`src/rtl/alu_ctrl_pkg.sv`:
```
// Shared constants for the alu3 entry sequencer and its display driver.
// State codes are fixed because the display shows them directly.
package alu_ctrl_pkg;

  typedef enum logic [2:0] {
    S_A    = 3'd0,
    S_B    = 3'd1,
    S_OP   = 3'd2,
    S_EXEC = 3'd3,
    S_SHOW = 3'd4
  } state_e;

  localparam logic [1:0] OP_ADD = 2'b00;
  localparam logic [1:0] OP_SUB = 2'b01;
  localparam logic [1:0] OP_MUL = 2'b10;
  localparam logic [1:0] OP_BAD = 2'b11;

  function automatic logic op_is_legal(input logic [1:0] op);
    return op != OP_BAD;
  endfunction

endpackage

```
`src/rtl/btn_debounce.sv`:
```
// Synchronises a raw push button, filters bounce with a stability counter and
// emits a one-cycle press pulse on each accepted 0->1 edge of the filtered level.
module btn_debounce #(
  parameter int unsigned DEBOUNCE_CYCLES = 1_000_000
) (
  input  logic clk100mhz,
  input  logic rst,
  input  logic raw,
  output logic level,
  output logic press
);

  localparam int unsigned CW = $clog2(DEBOUNCE_CYCLES + 1);
  localparam logic [CW-1:0] LAST = CW'(DEBOUNCE_CYCLES - 1);

  logic          sync1;
  logic          sync2;
  logic [CW-1:0] cnt;

  always_ff @(posedge clk100mhz) begin
    if (rst) begin
      sync1 <= 1'b0;
      sync2 <= 1'b0;
      cnt   <= '0;
      level <= 1'b0;
      press <= 1'b0;
    end else begin
      sync1 <= raw;
      sync2 <= sync1;
      press <= 1'b0;
      // cnt counts consecutive synced samples that disagree with the accepted level
      if (sync2 == level) begin
        cnt <= '0;
      end else if (cnt == LAST) begin
        level <= sync2;
        press <= sync2;
        cnt   <= '0;
      end else begin
        cnt <= cnt + CW'(1);
      end
    end
  end

endmodule

```
`src/rtl/alu_entry_sequencer.sv`:
```
// Steps the user through A -> B -> op entry for alu3, waits ALU_LAT cycles for
// the ALU to settle, then holds the captured result until the next confirm.
module alu_entry_sequencer
  import alu_ctrl_pkg::*;
#(
  parameter int unsigned DEBOUNCE_CYCLES = 1_000_000,
  parameter int unsigned ALU_LAT         = 1
) (
  input  logic       clk100mhz,
  input  logic       rst,
  input  logic       btn_next,
  input  logic       btn_clr,
  input  logic [2:0] sw_val,
  input  logic [1:0] sw_op,
  input  logic       sw_dir,
  input  logic [5:0] y6_in,
  input  logic       sign_in,
  output logic [2:0] a_q,
  output logic [2:0] b_q,
  output logic [1:0] op_q,
  output logic       dir_q,
  output logic [2:0] state_o,
  output logic [5:0] result_q,
  output logic       sign_q,
  output logic       result_vld,
  output logic       err_pulse
);

  localparam int unsigned LW = $clog2(ALU_LAT + 1);

  logic          next_press;
  logic          clr_press;
  logic          next_level;
  logic          clr_level;
  logic          unused_levels;
  state_e        state_q;
  logic [LW-1:0] lat_cnt;

  btn_debounce #(
    .DEBOUNCE_CYCLES(DEBOUNCE_CYCLES)
  ) u_next_db (
    .clk100mhz(clk100mhz),
    .rst      (rst),
    .raw      (btn_next),
    .level    (next_level),
    .press    (next_press)
  );

  btn_debounce #(
    .DEBOUNCE_CYCLES(DEBOUNCE_CYCLES)
  ) u_clr_db (
    .clk100mhz(clk100mhz),
    .rst      (rst),
    .raw      (btn_clr),
    .level    (clr_level),
    .press    (clr_press)
  );

  // Only the press pulses matter here; the levels are kept for the display driver later.
  assign unused_levels = next_level ^ clr_level;

  assign state_o = state_q;

  always_ff @(posedge clk100mhz) begin
    if (rst) begin
      state_q    <= S_A;
      a_q        <= '0;
      b_q        <= '0;
      op_q       <= OP_ADD;
      dir_q      <= 1'b0;
      result_q   <= '0;
      sign_q     <= 1'b0;
      result_vld <= 1'b0;
      err_pulse  <= 1'b0;
      lat_cnt    <= '0;
    end else begin
      err_pulse <= 1'b0;
      if (clr_press) begin
        // Clear wins over a coincident next and aborts an in-flight execution.
        state_q    <= S_A;
        a_q        <= '0;
        b_q        <= '0;
        op_q       <= OP_ADD;
        dir_q      <= 1'b0;
        result_q   <= '0;
        sign_q     <= 1'b0;
        result_vld <= 1'b0;
        lat_cnt    <= '0;
      end else begin
        case (state_q)
          S_A: begin
            if (next_press) begin
              a_q     <= sw_val;
              state_q <= S_B;
            end
          end
          S_B: begin
            if (next_press) begin
              b_q     <= sw_val;
              state_q <= S_OP;
            end
          end
          S_OP: begin
            if (next_press) begin
              if (op_is_legal(sw_op)) begin
                op_q    <= sw_op;
                dir_q   <= sw_dir;
                lat_cnt <= LW'(ALU_LAT);
                state_q <= S_EXEC;
              end else begin
                err_pulse <= 1'b1;
              end
            end
          end
          S_EXEC: begin
            if (lat_cnt == LW'(1)) begin
              result_q   <= y6_in;
              sign_q     <= (op_q == OP_SUB) & sign_in;
              result_vld <= 1'b1;
              state_q    <= S_SHOW;
            end else begin
              lat_cnt <= lat_cnt - LW'(1);
            end
          end
          S_SHOW: begin
            if (next_press) begin
              result_vld <= 1'b0;
              state_q    <= S_A;
            end
          end
          default: state_q <= S_A;
        endcase
      end
    end
  end

endmodule

```
`config.mk`:
```
export PLATFORM = asap7
export DESIGN_NAME = alu_entry_sequencer
export DESIGN_NICKNAME = d
export VERILOG_FILES = /design/src/rtl/alu_ctrl_pkg.sv /design/src/rtl/btn_debounce.sv /design/src/rtl/alu_entry_sequencer.sv
export SDC_FILE = /design/constraint.sdc
export NUM_CORES = 1
export LEC_CHECK = 0
export ABC_AREA = 1
export BUFFER_PORTS_ARGS = -buffer_cell BUFx2_ASAP7_75t_R
export CAP_MARGIN = 0
export CORE_MARGIN = 1
export CORE_UTILIZATION = 52
export CORNER = WC
export DETAILED_ROUTE_END_ITERATION = 8
export PLACE_DENSITY = 0.73
export SYNTH_ARGS = -nofsm -noshare
export SYNTH_HDL_FRONTEND = slang
export SYNTH_HIERARCHICAL = 1
export SYNTH_MINIMUM_KEEP_SIZE = 0
export SYNTH_SLANG_ARGS = --single-unit
```
`constraint.sdc`:
```
# times in ps, capacitances in fF
create_clock -name clk100mhz -period 530 [get_ports clk100mhz]
set_input_delay 53 -clock clk100mhz [delete_from_list [all_inputs] [get_ports clk100mhz]]
set_output_delay 53 -clock clk100mhz [all_outputs]
set_load 3 [all_outputs]
```
==> results of run 1 <==
## cell families after synthesis
| group | share of synthesized area (%) |
|---|---|
| and+or+nand+nor | 35.8 |
| AOI/OAI and AO/OA | 14.5 |
| buffers and inverters | 10.0 |
| DFF | 34.3 |
| xor gates and xnor gates | 5.12 |
| adders and majority gates | 0.220 |
## layout make-up
class | count | area [um^2] | area share (%)
inverter | 80 | 3.94 | 6.00
sequential | 70 | 20.4 | 31.1
timing repair buffer | 49 | 3.57 | 5.45
multi-input combinational | 286 | 33.1 | 50.5
clock buffer | 15 | 2.25 | 3.42
tap | 78 | 2.27 | 3.47
## sequential cells by signal, indices dropped and copies added (netlist names), 2 cells and up
name and cells:
op_q 2, state_o 3, u_clr_db/cnt 20, b_q 3, u_next_db/cnt 20, a_q 3
result_q 6
## placed cells by master (no fill, tap or decap), types with 2 or more instances in the layout
master	netlist	final
AND3x1	9	9
AND2x2	10	10
BUFx4	0	9
NAND2x2	12	12
XOR2x2	14	14
AOI21x1	31	31
BUFx10	0	4
AOI211x1	4	4
INVx2	10	10
AND3x4	2	2
NOR3x1	4	4
NOR2x1	58	58
OA21x2	9	9
BUFx2	0	50
OR3x1	2	2
INVx3	3	3
AO21x1	18	18
DFFHQNx1	70	70
NAND2x1	36	36
AOI221x1	2	2
NAND3x1	22	22
INVx1	64	64
AND2x4	2	2
XNOR2x2	5	5
OAI21x1	12	12
AND4x1	5	5
NOR2x2	25	25
## routing by layer
metal,vias to the layer above,GRT usage (%),wire (um)
M3,86,12.9,390
M4,16,2.17,52
M7,-,0,0
M6,0,0,0
M5,0,2.12,18
M1,1486,-,-
M2,1824,16.1,369
## worst max path at each step
stage,to,slack [ps],cells past startpoint
2_1_floorplan,u_clr_db/cnt[17],173,9
3_3_place_gp,u_clr_db/cnt[17],140,8
3_5_place_dp,u_clr_db/cnt[19],132,7
4_1_cts,u_clr_db/cnt[19],126,7
5_1_grt,u_clr_db/cnt[19],105,7
6_report,u_clr_db/cnt[19],127,7
## metrics by stage
step / worst slack, ps / std cells / cell area (um^2) / hold slack [ps] / util, %
floorplan: 173 / 448 / 59.5 / 44.3 / -
global placement: 140 / 554 / 62.7 / 72.1 / 55.9
detailed placement: 132 / 554 / 62.7 / 72.7 / 55.9
CTS: 126 / 577 / 65.5 / 0.690 / 58.5
global route: 105 / 578 / 65.6 / 1.44 / 58.5
finish: 127 / 578 / 65.6 / 5.52 / 58.5
## power by group
part	switching [mW]	internal, mW
registers	0.000315	0.123
logic	0.00433	0.00293
clock network	0.0417	0.0647
total	0.0464	0.191
## worst max-delay path, stage by stage, from the launching register on
cell      delay [ps]
DFFHQNx1         114
NOR2x2            43
NAND3x1           44
INVx2             21
NAND2x2           21
OAI21x1           15
BUFx2             80
AOI21x1           36
==> flow_summary.ini, run 1 <==
[worst_setup_path]
r2r_start = u_clr_db/cnt[16]
startpoint = u_clr_db/cnt[16]
required_ps = 594
crit_type = register to register
arrival_ps = 467
crit_fanout = 18
start_kind = register
cp-end-kind = register
rrSetupSlack_ps = 127
reg2reg_to = u_clr_db/cnt[19]
reg2reg_depth = 7

[die]
fp.dieH_um = 12.7
start_util_pct = 53.1
die_width_um = 12.7
ios = 38
rows = 39
core_um2 = 112
die-area_um2 = 161

[clock_tree]
h-tree-depth = 3
postCtsHoldBufs = 8
cts_tree = done
ctsResizeCount = 0
clock_sinks = 70
clkLatencyLatePin_ps = 90
clk_pin_slew_ps = 35
cts_root_buf = BUFx4
cts_buffers = 9
clockBufferDepth = 2
cts_setup_buffers = 0

[routing]
wl_per_cell_um = 1.44
routed_via_density = 5.90
drt-initial-drc-count = 26
ant_nets = 0
drt-total-wl_um = 830
first_pass_iters = 3
vias = 3412
route.detailed.drc = 0

[place]
gp_routability_congestion = 0.519
portBuffers = 37
dp_hpwl_um = 633

[sta]
grt_setup_unrepaired = false
setup_viol = 0
hold_violations = 0
fin_crit_sh_pct = 76.1
fin_skew_ps = 5.64
tightest_slew_ps = 220
tns_ps = 0
fin_crit_ps = 403
fmax_mhz = 2480
report.final.slew_viol_count = 0
slew_headroom_pct = 31.3

[yosys]
yosysMostFrequentCell = DFFHQNx1
yosysUniqueCellTypes = 34
ys_async_sr_fraction_pct = 0
yosys.area.top_type_share_pct = 34.3
yosysTopAreaCell = DFFHQNx1
ys_top_cells_by_count = DFFHQNx1, INVx1, NOR2x1
netlist_area_um2 = 59.5
ys_ff_latch = 70
syn_area_per_cell_um2 = 0.133
ys_seq_area_share_pct = 34.3
synth_area_leaders = DFFHQNx1, NOR2x1, NOR2x2, AOI21x1, NAND3x1
yosysWarnings = 34
synth_ff_type = DFFHQNx1
synth_cells = 448
synth_nets = 465

[power_and_ir_drop]
power_mw = 0.238
leakage_nw = 783
power_density_mw_per_mm2 = 3630
ir_worst_vdd_uv = 2360

[grt]
grt_use_total_pct = 6.79
grt_pass1_vias = 3343
grt_pass1_wl_mm = 1.48
grt_max_degree = 19
overflow = 0

[flow_run]
maxCapViolations = 0

[min_path]
hp-start = sw_val[0]
worstHoldPathType = primary input to register
hold_end = b_q[0]
hold_path_depth = 3

[finish]
drive_gt1_share_pct = 32.6
nets = 513
insertedDiodeCount = 0
fillers = 573
syn2layout_area_growth_pct = 10.2

[run_status]
status = complete, no violations
Power figures use the tool's default switching activity.
==> inputs of run 2 (changes only) <==
Settings changed: ABC_AREA 1 to 0.
Clock period 530 ps to 390 ps, I/O delays scaled along.
==> run 2 against run 1 <==
  * The flow now finishes with violations (negative setup slack)
  * Combinational power increased by 46%
  * Die area decreased by 14%
  * Maximum frequency decreased by 0.69%
  * Non-clock buffer count increased by 62
  * Worst setup slack got worse by 140 ps
  * Largest power group unchanged
  * Sequential power increased by 36%
  * Register-to-register slack got worse by 140 ps
  * Critical endpoint is now u_clr_db/cnt[9]
  * Clock power increased by 24%
==> flow_summary.ini, run 2 <==
[worst_setup_path]
start_kind = register
crit_fanout = 4
required_ps = 464
arrival_ps = 480
slowest_delay_ps = 94
cp_cell_sequence = OR5x1 > BUFx3 > OR5x2 > XNOR2x2 > AND2x2
crit_type = register to register
crit_slowest_cell = OR5x1
cp-end-kind = register

[place]
placed_cell_area_um2 = 52.7
gp_routability_congestion = 0.523
portBuffers = 37
dp_hpwl_um = 547

[clock_tree]
clkLatencyLatePin_ps = 97
clk_pin_slew_ps = 56
cts_tree = done
clock_sinks = 70
cts_root_buf = BUFx2
h-tree-depth = 3
cts_buffers = 9
clockBufferDepth = 2

[routing]
drt-total-wl_um = 773
drt-initial-drc-count = 63
first_pass_iters = 4
routed_via_density = 6.31
ant_nets = 0
vias = 3340
route.detailed.drc = 0
wl_per_cell_um = 1.46

[die]
fp.dieH_um = 11.8
rows = 35
die-area_um2 = 138
die_width_um = 11.8
ios = 38
core_um2 = 91.9
start_util_pct = 54.0

[finish]
layout_common_cells = BUFx2, DFFHQNx1, INVx1, NAND2x1, AND3x1
insertedDiodeCount = 0
final_cell_area_um2 = 57.7
final_common_cell = BUFx2
nets = 471
drive_gt1_share_pct = 43.8
post-route-util_pct = 62.8
fillers = 472
top_regs = u_clr_db/cnt: 20 flops, u_next_db/cnt: 20 flops, result_q: 6 flops
syn2layout_area_growth_pct = 16.3

[yosys]
synth_ff_type = DFFHQNx1
synth_nets = 390
ys_top_cells_by_count = DFFHQNx1, INVx1, NAND2x1
ys_async_sr_fraction_pct = 0
yosysTopAreaCell = DFFHQNx1
ys_seq_area_share_pct = 41.2
netlist_area_um2 = 49.6
synth_area_leaders = DFFHQNx1, NAND2x1, OA211x2, AND3x1, OAI21x1
synth_cells = 373
yosysWarnings = 34
yosysMostFrequentCell = DFFHQNx1
yosysUniqueCellTypes = 38
yosys.area.top_type_share_pct = 41.2
ys_ff_latch = 70
syn_area_per_cell_um2 = 0.133

[grt]
overflow = 0
grt_pass1_vias = 3232
grt_max_degree = 20
grt_pass1_wl_mm = 1.35
grt_use_total_pct = 7.27

[run_status]
status = finished, violations left
failed_checks = negative setup slack

[sta]
setup_viol = 10
fin_crit_ps = 406
fin_crit_sh_pct = 104
tightest_slew_ps = 165
slew_headroom_pct = 48.3
grt_setup_unrepaired = true
layout_setup_ws_ps = -16.2
report.final.slew_viol_count = 0
tns_ps = -90.0
fmax_mhz = 2460
hold_violations = 0
fin_skew_ps = 9.65

[power_and_ir_drop]
power_density_mw_per_mm2 = 5360
power_frac_seq_pct = 54.0
switching_power_mw = 0.0645
ir_worst_vdd_uv = 2400
leakage_nw = 807
clkPwrFrac_pct = 42.4
swShare_pct = 20.9
p_comb_share_pct = 3.7
p_int_mw = 0.244

[min_path]
worstHoldPathType = primary input to register

[flow_run]
maxCapViolations = 0
[run 2: layout make-up]
class,instances,area [um^2],area share [%]
Multi-Input combinational cell,218,22.8,39.4
Sequential cell,70,20.4,35.4
Clock buffer,13,1.81,3.13
Inverter,44,2.06,3.56
Tap cell,70,2.04,3.54
Timing Repair Buffer,111,8.40,14.6
Clock inverter,3,0.219,0.379
[run 2: metrics by stage]
step	total power, mW	worst slack, ps	hold WS [ps]	std cells
3_5_place_dp	0.182	-16.1	72.7	478
2_1_floorplan	0.178	-29.3	31.8	373
4_1_cts	0.310	-19.7	4.51	521
3_3_place_gp	0.182	-12.4	72.5	478
6_report	0.309	-16.2	7.97	529
5_1_grt	0.317	-27.0	0.918	529
[run 2: final timing paths]
path                   start         endpoint  slack, ps  depth (start not counted)
max reg2reg  u_clr_db/cnt[3]  u_clr_db/cnt[9]        -16                          5
min reg2reg  u_next_db/sync1  u_next_db/sync2         63                          1
max          u_clr_db/cnt[3]  u_clr_db/cnt[9]        -16                          5
min                      rst  u_next_db/press          8                          4
[run 2: logic make-up after synthesis]
group                    share of synthesized area (%)
adder cells (fa/ha/maj)                          0.265
flip-flops                                        41.2
AND/OR/NAND/NOR                                   28.1
buffers and inverters                             13.6
AO/OA/AOI/OAI                                     14.4
XOR/XNOR                                          2.59
[run 2: repair_timing]
action / CTS / global route
endpoints found under the setup margin: 16 / 23
resized for setup: 4 / 4
cloned: 1 / 1
hold buffers: 21 / 7
endpoints found under the hold margin: 23 / 10
pin swaps: 9 / 6
setup buffers: 5 / 0
[run 2: power groups by stage]
| stage | Sequential (mW) | Combinational, mW | Clock (mW) |
|---|---|---|---|
| floorplan | 0.174 | 0.00410 | 0 |
| global placement | 0.174 | 0.00738 | 0 |
| detailed placement | 0.174 | 0.00742 | 0 |
| CTS | 0.167 | 0.0103 | 0.133 |
| global route | 0.167 | 0.0120 | 0.138 |
| finish | 0.167 | 0.0114 | 0.131 |
[run 2: metal layers]
layer / GRT usage, % / up-vias / wire length [um]
M3: 13.8 / 131 / 356
M4: 2.08 / 20 / 54
M7: 0 / - / 0
M1: - / 1413 / -
M2: 17.0 / 1776 / 342
M5: 2.84 / 0 / 19
M6: 0 / 0 / 0
[run 2: critical path: cells and delay by family (launching register included)]
family,cells,cell delay [ps]
buffers and inverters,1,39
xor gates and xnor gates,1,49
and+or+nand+nor,3,205
DFF,1,90
==> inputs of run 3 (changes only) <==
Settings changed: CORE_UTILIZATION 52 to 40, HOLD_SLACK_MARGIN from default to 10.0, PLACE_DENSITY 0.73 to default.
==> run 3 against run 2 <==
  * The flow still finishes with violations (negative setup slack)
  * Count of clock-buffer cells in the layout shrank 3
  * Total power fell by 7.6%
  * Sequential share of layout area increased by 0.68 points
  * Cell area down 1.9%
  * First-iteration DRC count increased by 14%
  * Critical path depth unchanged
  * Largest power group unchanged
  * Highest routed layer unchanged
==> flow_summary.ini, run 3 (same netlist as run 2, synthesis figures left out) <==
[run_status]
status = finished, violations left
failed_checks = negative setup slack

[die]
core_um2 = 120
start_util_pct = 41.5
die_width_um = 13.1
rows = 40
fp.dieH_um = 13.1
die-area_um2 = 173
ios = 38

[finish]
fillers = 593
post-route-util_pct = 47.3
layout_common_cells = BUFx2, DFFHQNx1, INVx1, NAND2x1, AND3x1
drive_gt1_share_pct = 42.5
top_regs = u_clr_db/cnt: 20 flops, u_next_db/cnt: 20 flops, result_q: 6 flops
nets = 461
final_cell_area_um2 = 56.6
syn2layout_area_growth_pct = 14.1
final_common_cell = BUFx2
insertedDiodeCount = 0

[flow_run]
maxCapViolations = 0

[worst_setup_path]
cp-end-kind = register
crit_fanout = 8
start_kind = register
arrival_ps = 470
crit_type = register to register
required_ps = 463

[sta]
fin_skew_ps = 6.93
hold_violations = 0
grt_setup_unrepaired = true
fin_crit_sh_pct = 102
layout_setup_ws_ps = -7.11
slew_headroom_pct = 61.9
fin_crit_ps = 397
report.final.slew_viol_count = 0
setup_viol = 1
fmax_mhz = 2520
tightest_slew_ps = 122

[grt]
grt_max_degree = 17
grt_use_total_pct = 5.74
grt_pass1_wl_mm = 1.34
grt_pass1_vias = 3085
overflow = 0

[clock_tree]
cts_tree = done
clock_sinks = 70
h-tree-depth = 3
cts_root_buf = BUFx4
clk_pin_slew_ps = 38
cts_buffers = 9
clockBufferDepth = 2
clkLatencyLatePin_ps = 93

[routing]
vias = 3256
wl_per_cell_um = 1.49
routed_via_density = 6.16
drt-initial-drc-count = 72
route.detailed.drc = 0
ant_nets = 0
first_pass_iters = 3
drt-total-wl_um = 788

[min_path]
worstHoldPathType = primary input to register

[power_and_ir_drop]
power_mw = 0.286
power_density_mw_per_mm2 = 5050
leakage_nw = 774
ir_worst_vdd_uv = 2380

[place]
dp_hpwl_um = 560
portBuffers = 37
gp_routability_congestion = 0.493
placed_cell_area_um2 = 53.0
-- run 3: changes by cell type in the layout (fill, tap and decap cells not counted), sizes merged --
cell | previous run | this run
BUF | 124 | 111
INV | 47 | 50
-- run 3: per-layer routing --
layer	share of wire [%]	track usage [%]	wire length, um
M4	4.9	1.88	39
M7	0	0	0
M6	0	0	0
M3	44	9.81	346
M5	3.3	2.54	26
M2	48	14.1	375
-- run 3: power breakdown --
part           total [mW]  leakage [nW]  switching (mW)  internal, mW
registers           0.167           176        0.000341         0.167
clock network       0.108          25.9          0.0647        0.0431
logic              0.0106           572         0.00432       0.00570
total               0.286           774          0.0693         0.216
-- run 3: cell type report --
cell class	count	area, um^2	area share (%)
multi-input cells	218	22.7	40.1
flip-flops and latches	70	20.4	36.1
repair buffers	101	7.51	13.3
well taps	80	2.33	4.12
inverters	44	2.06	3.63
clock buffers	10	1.04	1.83
clock inverters	6	0.554	0.979
-- run 3: final timing paths --
check             startpoint               end  slack, ps  cells after the start
max          u_clr_db/cnt[3]  u_clr_db/cnt[12]         -7                      5
max reg2reg  u_clr_db/cnt[3]  u_clr_db/cnt[12]         -7                      5
min                      rst   u_next_db/press         15                      4
min reg2reg   u_clr_db/sync1    u_clr_db/sync2         72                      1
-- run 3: what timing repair did --
action,in CTS,in global routing
gates cloned,0,2
gates resized for setup,0,1
hold endpoints to repair,22,0
setup buffers,0,2
pin swaps,1,7
endpoints found under the setup margin,1,10
hold buffers,22,0
-- run 3: stage by stage --
stage	hold WS [ps]	std cells	setup WS, ps	setup TNS (ps)
6_report	15.4	529	-7.11	-7.11
4_1_cts	13.3	525	-8.30	-8.30
3_3_place_gp	72.8	487	-3.48	-3.48
5_1_grt	10.1	529	-20.0	-49.6
3_5_place_dp	72.6	487	-3.63	-3.63
2_1_floorplan	31.8	373	-29.3	-234
-- run 3: critical path, cell delays in order, from the launching register on --
cell and delay [ps]:
DFFHQNx1 83, OR5x1 96, OR5x1 80, BUFx6f 41
XOR2x2 49, AND2x2 27
